--- config.mk ---
export PLATFORM = asap7
export DESIGN_NAME = cache_way_array
export DESIGN_NICKNAME = d
export VERILOG_FILES = /design/src/rtl/lc3b_types.sv /design/src/rtl/cache_flush_fsm.sv /design/src/rtl/cache_way_array.sv
export SDC_FILE = /design/constraint.sdc
export NUM_CORES = 1
export LEC_CHECK = 0
export ABC_AREA = 1
export BUFFER_PORTS_ARGS = -buffer_cell BUFx4_ASAP7_75t_R
export CORE_UTILIZATION = 56
export CORNER = BC
export CTS_CLUSTER_DIAMETER = 15
export DETAILED_ROUTE_END_ITERATION = 10
export PLACE_DENSITY = 0.79
export SLEW_MARGIN = 20
export SYNTH_ARGS = -nofsm -noshare
export SYNTH_HDL_FRONTEND = slang
export SYNTH_SLANG_ARGS = --single-unit
--- constraint.sdc ---
# times in ps, capacitances in fF
create_clock -name clk -period 260 [get_ports clk]
set_clock_uncertainty 10 [all_clocks]
set_input_delay 52 -clock clk [delete_from_list [all_inputs] [get_ports clk]]
set_output_delay 52 -clock clk [all_outputs]
set_load 0.5 [all_outputs]
--- src/rtl/lc3b_types.sv ---
`default_nettype none
// ============================================================================
// Module      : lc3b_types (package)
// Description : Shared types for the LC-3b cache: write-mode encoding,
//               flush sequencer states and default way-array geometry.
// Revision    : 1.0 - initial release
// ============================================================================
package lc3b_types;

  // Default geometry of one cache way.
  localparam int DEF_NUM_SETS = 8;
  localparam int DEF_TAG_W    = 9;
  localparam int DEF_LINE_W   = 128;

  // Tag and physical-memory line types for the default configuration.
  typedef logic [DEF_TAG_W-1:0]  lc3b_cache_tag;
  typedef logic [DEF_LINE_W-1:0] lc3b_pmem_line;

  // Write modes applied to the addressed line on set_load.
  typedef enum logic [1:0] {
    FILL  = 2'd0,
    STORE = 2'd1,
    CLEAN = 2'd2,
    INVAL = 2'd3
  } lc3b_cache_wtype;

  // Flush sequencer states.
  typedef enum logic [1:0] {
    FL_IDLE = 2'd0,
    FL_SCAN = 2'd1,
    FL_WB   = 2'd2,
    FL_DONE = 2'd3
  } flush_state_t;

  // True for the write modes that replace tag and data contents.
  function automatic logic writes_line(input lc3b_cache_wtype wt);
    return (wt == FILL) || (wt == STORE);
  endfunction

endpackage : lc3b_types
`default_nettype wire

--- src/rtl/cache_flush_fsm.sv ---
`default_nettype none
// ============================================================================
// Module      : cache_flush_fsm
// Description : Flush sequencer for one cache way. Walks every line from 0 to
//               NUM_SETS-1, offers valid+dirty lines on the write-back port
//               and reports when a handshake should clear the dirty bit.
// Revision    : 1.0 - initial release
// ============================================================================
module cache_flush_fsm
  import lc3b_types::*;
#(
  parameter int NUM_SETS = DEF_NUM_SETS,
  parameter int IDX_W    = $clog2(NUM_SETS)
) (
  input  logic             clk,
  input  logic             rst,
  input  logic             flush_req,
  input  logic             line_dirty,  // valid & dirty of line at ptr
  input  logic             wb_ready,
  output logic             idle,        // storage may accept writes
  output logic             flush_busy,
  output logic             flush_done,
  output logic             wb_valid,
  output logic             wb_accept,   // handshake this edge: clear dirty[ptr]
  output logic [IDX_W-1:0] ptr
);

  localparam logic [IDX_W-1:0] LAST_IDX = IDX_W'(NUM_SETS - 1);

  flush_state_t     state;
  flush_state_t     state_next;
  logic [IDX_W-1:0] ptr_next;

  // State and line pointer registers; reset aborts any flush in progress.
  always_ff @(posedge clk) begin
    if (rst) begin
      state <= FL_IDLE;
      ptr   <= '0;
    end else begin
      state <= state_next;
      ptr   <= ptr_next;
    end
  end

  // Next-state, pointer advance and Moore-style status outputs.
  always_comb begin
    state_next = state;
    ptr_next   = ptr;
    idle       = 1'b0;
    flush_busy = 1'b1;
    flush_done = 1'b0;
    wb_valid   = 1'b0;
    wb_accept  = 1'b0;
    case (state)
      FL_IDLE: begin
        idle       = 1'b1;
        flush_busy = 1'b0;
        if (flush_req) begin
          state_next = FL_SCAN;
          ptr_next   = '0;
        end
      end
      FL_SCAN: begin
        if (line_dirty) begin
          state_next = FL_WB;
        end else if (ptr == LAST_IDX) begin
          state_next = FL_DONE;
        end else begin
          ptr_next = ptr + 1'b1;
        end
      end
      FL_WB: begin
        wb_valid = 1'b1;
        if (wb_ready) begin
          wb_accept = 1'b1;
          // The pointer never wraps: the last line ends the walk.
          if (ptr == LAST_IDX) begin
            state_next = FL_DONE;
          end else begin
            ptr_next   = ptr + 1'b1;
            state_next = FL_SCAN;
          end
        end
      end
      FL_DONE: begin
        flush_done = 1'b1;
        state_next = FL_IDLE;
      end
      default: begin
        state_next = FL_IDLE;
      end
    endcase
  end

endmodule : cache_flush_fsm
`default_nettype wire

--- src/rtl/cache_way_array.sv ---
`default_nettype none
// ============================================================================
// Module      : cache_way_array
// Description : One cache way: per-line valid/dirty/tag/data storage with
//               combinational read, FILL/STORE/CLEAN/INVAL writes (byte-masked
//               STORE merge) and a flush sequencer with valid/ready write-back.
//               Optional macro CACHE_WAY_PARITY_EN adds per-line even parity
//               over {tag,data} and a par_err output.
// Revision    : 1.0 - initial release
// ============================================================================
module cache_way_array
  import lc3b_types::*;
#(
  parameter int NUM_SETS = DEF_NUM_SETS,
  parameter int TAG_W    = DEF_TAG_W,
  parameter int LINE_W   = DEF_LINE_W,
  localparam int IDX_W   = $clog2(NUM_SETS),
  localparam int MASK_W  = LINE_W / 8
) (
  input  logic              clk,
  input  logic              rst,
  input  logic [IDX_W-1:0]  index,
  output logic              out_valid,
  output logic              out_dirty,
  output logic [TAG_W-1:0]  out_tag,
  output logic [LINE_W-1:0] out_data,
  input  logic              set_load,
  input  logic [1:0]        write_type,
  input  logic [TAG_W-1:0]  in_tag,
  input  logic [LINE_W-1:0] in_data,
  input  logic [MASK_W-1:0] in_mask,
  input  logic              flush_req,
  output logic              flush_busy,
  output logic              flush_done,
  output logic              wb_valid,
  input  logic              wb_ready,
  output logic [IDX_W-1:0]  wb_index,
  output logic [TAG_W-1:0]  wb_tag,
  output logic [LINE_W-1:0] wb_data
`ifdef CACHE_WAY_PARITY_EN
  ,
  output logic              par_err
`endif
);

  // Line state; valid/dirty are reset, tag/data/parity are not.
  logic [NUM_SETS-1:0] valid_q;
  logic [NUM_SETS-1:0] dirty_q;
  logic [TAG_W-1:0]    tag_mem  [NUM_SETS];
  logic [LINE_W-1:0]   data_mem [NUM_SETS];

  lc3b_cache_wtype     wtype;
  logic                idle;
  logic                write_en;
  logic                wb_accept;
  logic                line_dirty;
  logic [IDX_W-1:0]    ptr;
  logic [LINE_W-1:0]   merged_data;
  logic [LINE_W-1:0]   store_data;

  assign wtype    = lc3b_cache_wtype'(write_type);
  // Writes are only honoured while the sequencer is idle, so the write-back
  // outputs stay stable for the whole of a flush.
  assign write_en = set_load & idle;

  // Byte-masked merge of the incoming store over the currently stored line.
  for (genvar b = 0; b < MASK_W; b++) begin : g_byte_merge
    assign merged_data[8*b +: 8] = in_mask[b] ? in_data[8*b +: 8]
                                              : data_mem[index][8*b +: 8];
  end

  // FILL replaces the whole line; STORE uses the merged bytes.
  assign store_data = (wtype == STORE) ? merged_data : in_data;

  // Tag/data arrays are written only by FILL and STORE.
  always_ff @(posedge clk) begin
    if (write_en && writes_line(wtype)) begin
      tag_mem[index]  <= in_tag;
      data_mem[index] <= store_data;
    end
  end

  // Valid/dirty updates from writes and from write-back handshakes; a
  // handshake coinciding with reset is dropped by the reset priority.
  always_ff @(posedge clk) begin
    if (rst) begin
      valid_q <= '0;
      dirty_q <= '0;
    end else begin
      if (write_en) begin
        case (wtype)
          FILL: begin
            valid_q[index] <= 1'b1;
            dirty_q[index] <= 1'b0;
          end
          STORE: begin
            valid_q[index] <= 1'b1;
            dirty_q[index] <= 1'b1;
          end
          CLEAN: begin
            dirty_q[index] <= 1'b0;
          end
          INVAL: begin
            valid_q[index] <= 1'b0;
            dirty_q[index] <= 1'b0;
          end
          default: begin
          end
        endcase
      end
      if (wb_accept) begin
        dirty_q[ptr] <= 1'b0;
      end
    end
  end

  // Combinational lookup port.
  assign out_valid = valid_q[index];
  assign out_dirty = dirty_q[index];
  assign out_tag   = tag_mem[index];
  assign out_data  = data_mem[index];

  // Write-back port always reflects the line under the flush pointer.
  assign line_dirty = valid_q[ptr] & dirty_q[ptr];
  assign wb_index   = ptr;
  assign wb_tag     = tag_mem[ptr];
  assign wb_data    = data_mem[ptr];

  cache_flush_fsm #(
    .NUM_SETS (NUM_SETS),
    .IDX_W    (IDX_W)
  ) u_flush_fsm (
    .clk        (clk),
    .rst        (rst),
    .flush_req  (flush_req),
    .line_dirty (line_dirty),
    .wb_ready   (wb_ready),
    .idle       (idle),
    .flush_busy (flush_busy),
    .flush_done (flush_done),
    .wb_valid   (wb_valid),
    .wb_accept  (wb_accept),
    .ptr        (ptr)
  );

`ifdef CACHE_WAY_PARITY_EN
  logic [NUM_SETS-1:0] par_mem;

  // Even parity over {tag,data} as written, including merged store bytes.
  always_ff @(posedge clk) begin
    if (write_en && writes_line(wtype)) begin
      par_mem[index] <= ^{in_tag, store_data};
    end
  end

  // Lookup-port check, plus a check of the line being offered for write-back.
  assign par_err = (out_valid & (par_mem[index] != ^{out_tag, out_data}))
                 | (wb_valid  & (par_mem[ptr]   != ^{wb_tag,  wb_data}));
`endif

endmodule : cache_way_array
`default_nettype wire

==> Word level (Yosys, flattened, before mapping) <==
Memory sizes are Yosys's and may differ from the RTL's. A register that Yosys moved wholly into a read port is not among the register bits.
Index checks and enable logic that the tools add are counted.
{ "op_classes": {"n_addsub": 1, "magnitude_cmp": 4, "eq_ne": 11, "n_mux": 57, "n_bitwise": 9, "n_reduce_logical": 13} }
{ "op_table": {"columns": ["cell", "count"], "rows": [
  ["8-bit two-way mux", 19],
  ["128-bit two-way mux", 1],
  ["8-bit one-hot mux with 2 select lines", 2],
  ["8-bit AND", 3],
  ["3-bit two-way mux", 8],
  ["8-bit NOT", 2],
  ["8-bit OR", 2],
  ["1-bit two-way mux", 14],
  ["1-bit binary-select mux with 3-bit select", 4],
  ["2-bit two-way mux", 5],
  ["3-bit one-hot mux with 3 select lines", 1],
  ["2-bit == test (second input constant)", 4],
  ["3-bit by 4-bit less-than comparator with 1-bit output (second input constant)", 2],
  ["2-bit one-hot mux with 4 select lines", 1],
  ["1-bit demux with 3-bit select", 2],
  ["3-bit by 1-bit greater-or-equal comparator with 1-bit output (second input constant)", 2],
  ["2-bit inequality test (second input constant)", 3],
  ["2-bit by 1-bit == test with 1-bit output (second input constant)", 2],
  ["2-bit logical NOT", 2],
  ["4-bit AND reduction", 1],
  ["3-bit by 1-bit adder with 3-bit output (second input constant)", 1],
  ["3-bit == test (second input constant)", 1],
  ["1-bit logical AND", 3],
  ["3-bit by 2-bit inequality test with 1-bit output (second input constant)", 1],
  ["other kinds (8)", 9]
]} }
{ "word_totals": {"reg_bits": 21, "mem_bits_rw": 1096, "input_bits": 163, "out_inout_bits": 282, "mem_count": 2} }
{ "memory_table": {"columns": ["name", "words", "width", "read_ports", "rd_clocked_by_memory_dff", "wr", "line", "text"], "rows": [
  ["data_mem", 8, 128, 2, 1, 1, "cache_way_array.sv:50", "logic [LINE_W-1:0] data_mem [NUM_SETS];"],
  ["tag_mem", 8, 9, 2, 1, 1, "cache_way_array.sv:49", "logic [TAG_W-1:0] tag_mem [NUM_SETS];"]
]} }

==> Logic depth before layout (Yosys ltp) <==
Gate-level depths: netlist of run 1.
{ "depth": {"ltp_word": 11, "mapped_depth": 11, "depth_no_buf": 10} }

==> Hierarchy <==
From an unflattened synthesis of run 1, not the netlist that was laid out.
{ "hier_totals": {"cells_unflattened": 8617, "hier_area_um2": 1037.469} }
{ "modules_own_cells": {"columns": ["module", "instances", "cells_each", "area_each_um2"], "rows": [
  ["cache_way_array", 1, 8563, 1030.981],
  ["cache_flush_fsm", 1, 54, 6.488]
]} }

==> Worst setup path after synthesis of run 1 <==
OpenSTA, ideal clock, no wires.
{ "synth_path": {"path_type": "input to output", "startpoint": "input port index[1]", "endpoint": "output port out_tag[0]", "t_arrival_ps": 207.5, "required_time_ps": 198.0, "path_slack_ps": -9.5, "path_stages": 8, "path_buffers": 4, "cell_sequence": "BUFx3 INVx4 AND3x4 BUFx6f BUFx2 BUFx2 AO22x1 OR4x1"} }
{ "synth_between": {"elab_chain_cells": 1} }
{ "synth_rtl": {"columns": ["element", "line", "text"], "rows": [
  ["from (decl)", "cache_way_array.sv:22", "input logic [IDX_W-1:0] index,"],
  ["memory 8 x 9 bit", null, null],
  ["to (decl)", "cache_way_array.sv:25", "output logic [TAG_W-1:0] out_tag,"]
]} }
Every way passes these cells.

==> out/results.ini, run 1 <==
[floorplanning]
rows=154
die_w_um=43.9
die_area_um2=1930
boundaryPins=445
initial_utilization_pct=56.5
die_h_um=43.9
core_um2=1740

[power]
peakVddDrop_uv=12200
finalPower_mw=43.2
p_leak_nw=702
power.density_nw_per_um2=38400

[final_layout]
fill_cells=8620
drive_gt1_share_pct=18.6
multi_input_area_um2=548
fin_util_pct=64.8
area_delta_synth_final_pct=14.7
ff_latch_area_um2=327
antennaDiodeCount=0
final_nets=9616

[worst_setup_path]
crit_required_ps=198
worstSetupStartpointType=flip-flop
crit_path_top_delay_cell=DFFHQNx3
worstPathCellList=BUFx6f -> INVx8 -> BUFx12f -> BUFx6f -> AO21x1 -> AO21x1 -> AO21x1 -> NAND2x1 -> BUFx4
crit_arrival_ps=303
cp_max_fo=10
crit_type=flip-flop to output pin
crit_top_cell=AO21x1
slowest_delay_ps=57
cp-end-kind=output pin

[synthesis]
ys_async_sr_fraction_pct=0
ys_top_cells_by_area=DFFHQNx1 33%, AO21x1 17%, AOI21x1 14%
yosys.area.top_type=DFFHQNx1
syn_nets=8819
syn_avg_cell_area_um2=0.113
synth_area_um2=982
yosysUniqueCellTypes=30
synth_ff_type=DFFHQNx1
yosysTopAreaCellShare_pct=33.3
syn-instance-count=8656
ys_ff_latch=1120
yosys_warnings=1
synth_seq_area_share_pct=33.3

[detailed_routing]
drt_iter0_markers=1438
ant_nets=0
avgViaCountPerCell=7.82
vias=77300
drt_drc_violations_left=0
wl_um=25500
first_pass_iters=5
wl_per_cell_um=2.57

[sta]
period_share_pct=140
fin_crit_ps=365
relSlewSlack_pct=52.0
final_hold_viol_count=0
rsz0062_at_grt=true
worst_pin_slew_ps=154
fin_ws_ps=-105
clock.fmax_ghz=2.74
slew_violations=0
setup_viol=278

[run_status]
violations=setup timing
status=finished, violations left

[clocking]
clk_pin_slew_ps=18
cts.sinks=1120
cts_buffers=58
clockBufferDepth=3
ctsHtreeMaxLevel=2
cts_root_buf=BUFx8
cts_tree=done
clk_latency_ps=90

[placement]
gp_congestion=0.589
portBuffers=444
dp_hpwl_um=18400

[global_route]
grtUsageTotal_pct=15.5
grt_pass1_vias=69500
grt_pass1_wl_um=38000
grt_max_degree=42
global_route.overflow_total=0

[worst_hold_path]
holdCritPathClass=input pin to flip-flop

[run]
cap_violations=0

==> worst paths after layout <==
kind	start	endpoint	slack (ps)	cells after the start
max	flip-flop	wb_data[64]	-105	9
min	in_data[113]	data_mem[0][113]	9	5
max reg2reg	u_flush_fsm.state[1]	data_mem[4][91]	17	8
min reg2reg	data_mem[3][102]	data_mem[3][102]	37	3
==> per-stage QoR <==
step	instance area [um2]	hold WS (ps)	setup TNS, ps	setup WS (ps)	cells
final	1130	8.77	-17167	-105	9886
after detailed placement	1080	37.0	-23772	-34.2	9614
after global routing	1130	2.27	-19492	-115	9886
after floorplan	982	35.6	0	0.390	8656
after CTS	1120	0.0615	-17095	-103	9872
after global placement	1080	36.5	-21532	-32.1	9614
==> synth_stat cells, types with 34 or more instances <==
library cell  count
BUFx3            72
AND3x1           34
AOI21x1        1164
BUFx2           560
NAND2x1         737
AND2x2           34
NAND2x2          87
DFFHQNx1       1120
AO22x1          121
AO22x2           60
INVx1          1273
AOI22x1          98
AO21x1         1862
NOR2x1         1325
==> final cells by class <==
| type | instances | area share, % |
|---|---|---|
| clock buffer | 93 | 2.21 |
| clock inverter | 14 | 0.142 |
| inverter | 1278 | 5.02 |
| multi-input combinational | 5592 | 48.7 |
| sequential | 1120 | 29.0 |
| tap | 386 | 1.00 |
| timing repair buffer | 1403 | 13.9 |
==> flip-flops by register name, summed over array words and instances (netlist names), named ones only <==
name	cells
u_flush_fsm.ptr	3
dirty_q	8
data_mem	1024
tag_mem	72
u_flush_fsm.state	2
valid_q	8
==> kinds of logic after synthesis <==
kind of cell           after synthesis  share of synthesized area [%]
DFF                               1120                           33.3
buffers and inverters             1944                           11.0
AOI/OAI and AO/OA                 3333                           34.7
and+or+nand+nor                   2259                           21.1
==> where the power goes <==
part | switching (mW) | leakage (nW) | internal [mW]
sequential | 2.05 | 171 | 12.8
combinational | 11.8 | 506 | 11.4
clock | 2.44 | 25.8 | 2.75
total | 16.3 | 702 | 26.9
==> cell usage in the layout (no fill, tap or decap), drive strengths merged, types with 36 or more instances in the layout <==
cell,Yosys,routed
NOR2,1325,1325
AOI22,98,98
NAND2,824,824
AO21,1862,1862
INV,1278,1291
AOI21,1164,1164
DFFHQN,1120,1120
AND3,36,36
BUF,666,1496
AO22,181,181
==> what timing repair did <==
item                                   in CTS  in global routing
setup buffers                               1                 10
endpoints found under the hold margin     882                  0
setup endpoints to repair                 280                280
pin swaps                                   9                 12
gates resized for setup                    73                 63
hold buffers                              150                  0
gates cloned                                0                  4
==> worst max-delay path: cells and delay by family (launching register included) <==
family          cells  cell delay, ps
compound gates      3              50
simple gates        1              15
flops               1              57
buf+inv             5              83
==> layer usage <==
metal  routed length [um]  up-vias  global-route usage, %
M1                      -    29400                      -
M2                   8470    41600                   37.0
M6                     13        0                      0
M4                   3890      513                   3.52
M5                    564        8                   2.03
M7                      0        -                      0
M3                  12500     5877                   32.5
Note: power is estimated with default switching activity, not from simulation.
==> run 2, diff against run 1 <==
--- a/config.mk
+++ b/config.mk
@@ -9,6 +9,7 @@
 export BUFFER_PORTS_ARGS = -buffer_cell BUFx4_ASAP7_75t_R
 export CORE_UTILIZATION = 56
 export CORNER = BC
+export CTS_BUF_LIST = BUFx4_ASAP7_75t_R BUFx8_ASAP7_75t_R BUFx16f_ASAP7_75t_R
 export CTS_CLUSTER_DIAMETER = 15
 export DETAILED_ROUTE_END_ITERATION = 10
 export PLACE_DENSITY = 0.79
==> run 2 against run 1 <==
The flow still finishes with violations (setup timing). Die area stayed put. Count of clock-buffer cells in the layout is 12 lower. Largest power group unchanged. Critical path type unchanged. First-iteration DRC count is 1.6% higher.
==> out/results.ini, run 2 (synthesis gave the netlist of run 1 again) <==
[run_status]
status=finished, violations left
violations=setup timing

[worst_setup_path]
worstSetupStartpointType=flip-flop
crit_type=flip-flop to output pin
cp-end-kind=output pin
reg2reg_slack_ps=16  ; about the same
reg2reg_from=u_flush_fsm.state[1]
crit_arrival_ps=305  ; +2 ps
crit_required_ps=198  ; about the same
r2r_cells=8  ; unchanged
timing.rr.end=data_mem[2][95]
cp_max_fo=20  ; +10

[sta]
fin_ws_ps=-107  ; -2.40 ps
rsz0062_at_grt=true
clock.fmax_ghz=2.72  ; -0.65%
relSlewSlack_pct=57.1  ; +5.1 points
setup_tns_ps=-16992  ; +175 ps
period_share_pct=141  ; +0.92 points
final_hold_viol_count=0  ; unchanged
slew_violations=0  ; unchanged
fin_crit_ps=367  ; +2.40 ps
worst_pin_slew_ps=137  ; -16.5 ps
setup_viol=278  ; unchanged

[global_route]
grtUsageTotal_pct=15.5  ; about the same
grt_pass1_vias=69600  ; +0.052%
global_route.overflow_total=0  ; unchanged
grt_max_degree=42  ; unchanged
grt_pass1_wl_um=38000  ; about the same

[floorplanning]
boundaryPins=445  ; unchanged
rows=154  ; unchanged
core_um2=1740  ; unchanged
die_w_um=43.9  ; unchanged
die_h_um=43.9  ; unchanged
initial_utilization_pct=56.5  ; unchanged
die_area_um2=1930  ; unchanged

[run]
cap_violations=0  ; unchanged

[detailed_routing]
m4_length_um=3930  ; +0.82%
m3_length_um=12500  ; +0.25%
avgViaCountPerCell=7.82  ; about the same
ant_nets=0  ; unchanged
wl_m2_um=8450  ; -0.25%
drt_drc_violations_left=0  ; unchanged
wl_um=25500  ; about the same
wl_per_cell_um=2.58  ; about the same
vias=77400  ; +0.019%
drt_iter0_markers=1461  ; +1.6%
first_pass_iters=4  ; -1

[final_layout]
mostFrequentLayoutCell=AO21x1
top_regs=data_mem: 1024 flops, tag_mem: 72 flops
area_delta_synth_final_pct=14.4
drive_gt1_share_pct=18.7  ; +0.034 points
largest_reg_flops=1024  ; unchanged
layout_common_cells=1859 x AO21x1, 1317 x NOR2x1, 1256 x INVx1
largest_register=data_mem
final_nets=9620  ; +0.042%
antennaDiodeCount=0  ; unchanged
fill_cells=8644  ; +0.28%

[clocking]
cts_buffers=58  ; unchanged
clk_pin_slew_ps=15  ; -2 ps
clk_latency_ps=88  ; -2 ps
cts.sinks=1120  ; unchanged
clockBufferDepth=3  ; unchanged
cts_tree=done
ctsHtreeMaxLevel=2  ; unchanged
cts_root_buf=BUFx8

[power]
p_leak_nw=699  ; -0.37%
peakVddDrop_uv=11900  ; -2.7%
power.density_nw_per_um2=38200  ; -0.42%

[worst_hold_path]
hold_end=data_mem[7][68]
hold_path_depth=5  ; unchanged
holdCritPathClass=input pin to flip-flop
hold_start=in_data[68]

[placement]
gp_congestion=0.589  ; unchanged
portBuffers=444  ; unchanged
post-place-ws_ps=-34.2  ; unchanged
dp_hpwl_um=18400  ; unchanged

[run 2: cell count changes in the layout (fill, tap and decap cells not counted), sizes merged]
cell,before,now
INV,1291,1303
BUF,1496,1488
[run 2: worst max path at each step]
stage / cells past startpoint / endpoint / startpoint
finish: 9 / wb_data[107] / flip-flop
global route: 9 / wb_data[93] / flip-flop
CTS: 8 / wb_data[79] / flip-flop
detailed placement: 8 / out_data[83] / index[1]
global placement: 8 / out_data[83] / index[1]
floorplan: 8 / out_tag[0] / index[1]
[run 2: worst max-delay path, cell delays in order (launching register included)]
cell and delay [ps]:
DFFHQNx3 56, INVx6 14, BUFx3 21, BUFx3 18, BUFx6f 17, AO21x1 22, AO21x1 16, AO21x1 16
NAND2x1 10, BUFx4 18
[run 2: timing repair]
item                                   4_1_cts  5_1_grt
endpoints found under the hold margin      876        0
pin swaps                                   11       24
setup buffers                                0       11
gates resized for setup                     65       69
setup endpoints to repair                  280      280
gates cloned                                 4        5
hold buffers                               149        0
[run 2: per-layer routing]
layer  vias to the layer above  global-route usage, %  part of all wire [%]
M6                           0                      0                 0.031
M1                       29400                      -                     -
M5                           8                   2.07                   2.2
M2                       41500                   37.1                    33
M3                        5954                   32.5                    49
M7                           -                      0                     0
M4                         495                   3.36                    15
[run 2: where the power goes]
| group | switching (mW) | total [mW] | internal [mW] |
|---|---|---|---|
| Clock | 2.43 | 4.91 | 2.48 |
| Sequential | 2.05 | 14.9 | 12.8 |
| Combinational | 11.8 | 23.2 | 11.4 |
[run 2: stage by stage]
step	instances	total power, mW	hold WS, ps	utilization (%)	cell area, um2
after floorplan	8656	32.2	35.6	-	982
after detailed placement	9614	37.7	37.0	62.2	1080
after global routing	9890	44.3	3.33	64.7	1120
after global placement	9614	37.4	36.5	62.2	1080
final	9890	43.0	8.92	64.7	1120
after CTS	9874	42.7	0.0735	64.4	1120
[run 2: cell type report]
type                            instances  area, um2  share of cell area [%]
Multi-Input combinational cell       5592        548                    48.8
Sequential cell                      1120        327                    29.1
Timing Repair Buffer                 1407        157                    13.9
Inverter                             1278       56.5                    5.03
Clock buffer                           81       22.3                    1.99
Tap cell                              386       11.3                    1.00
Clock inverter                         26       2.30                   0.205
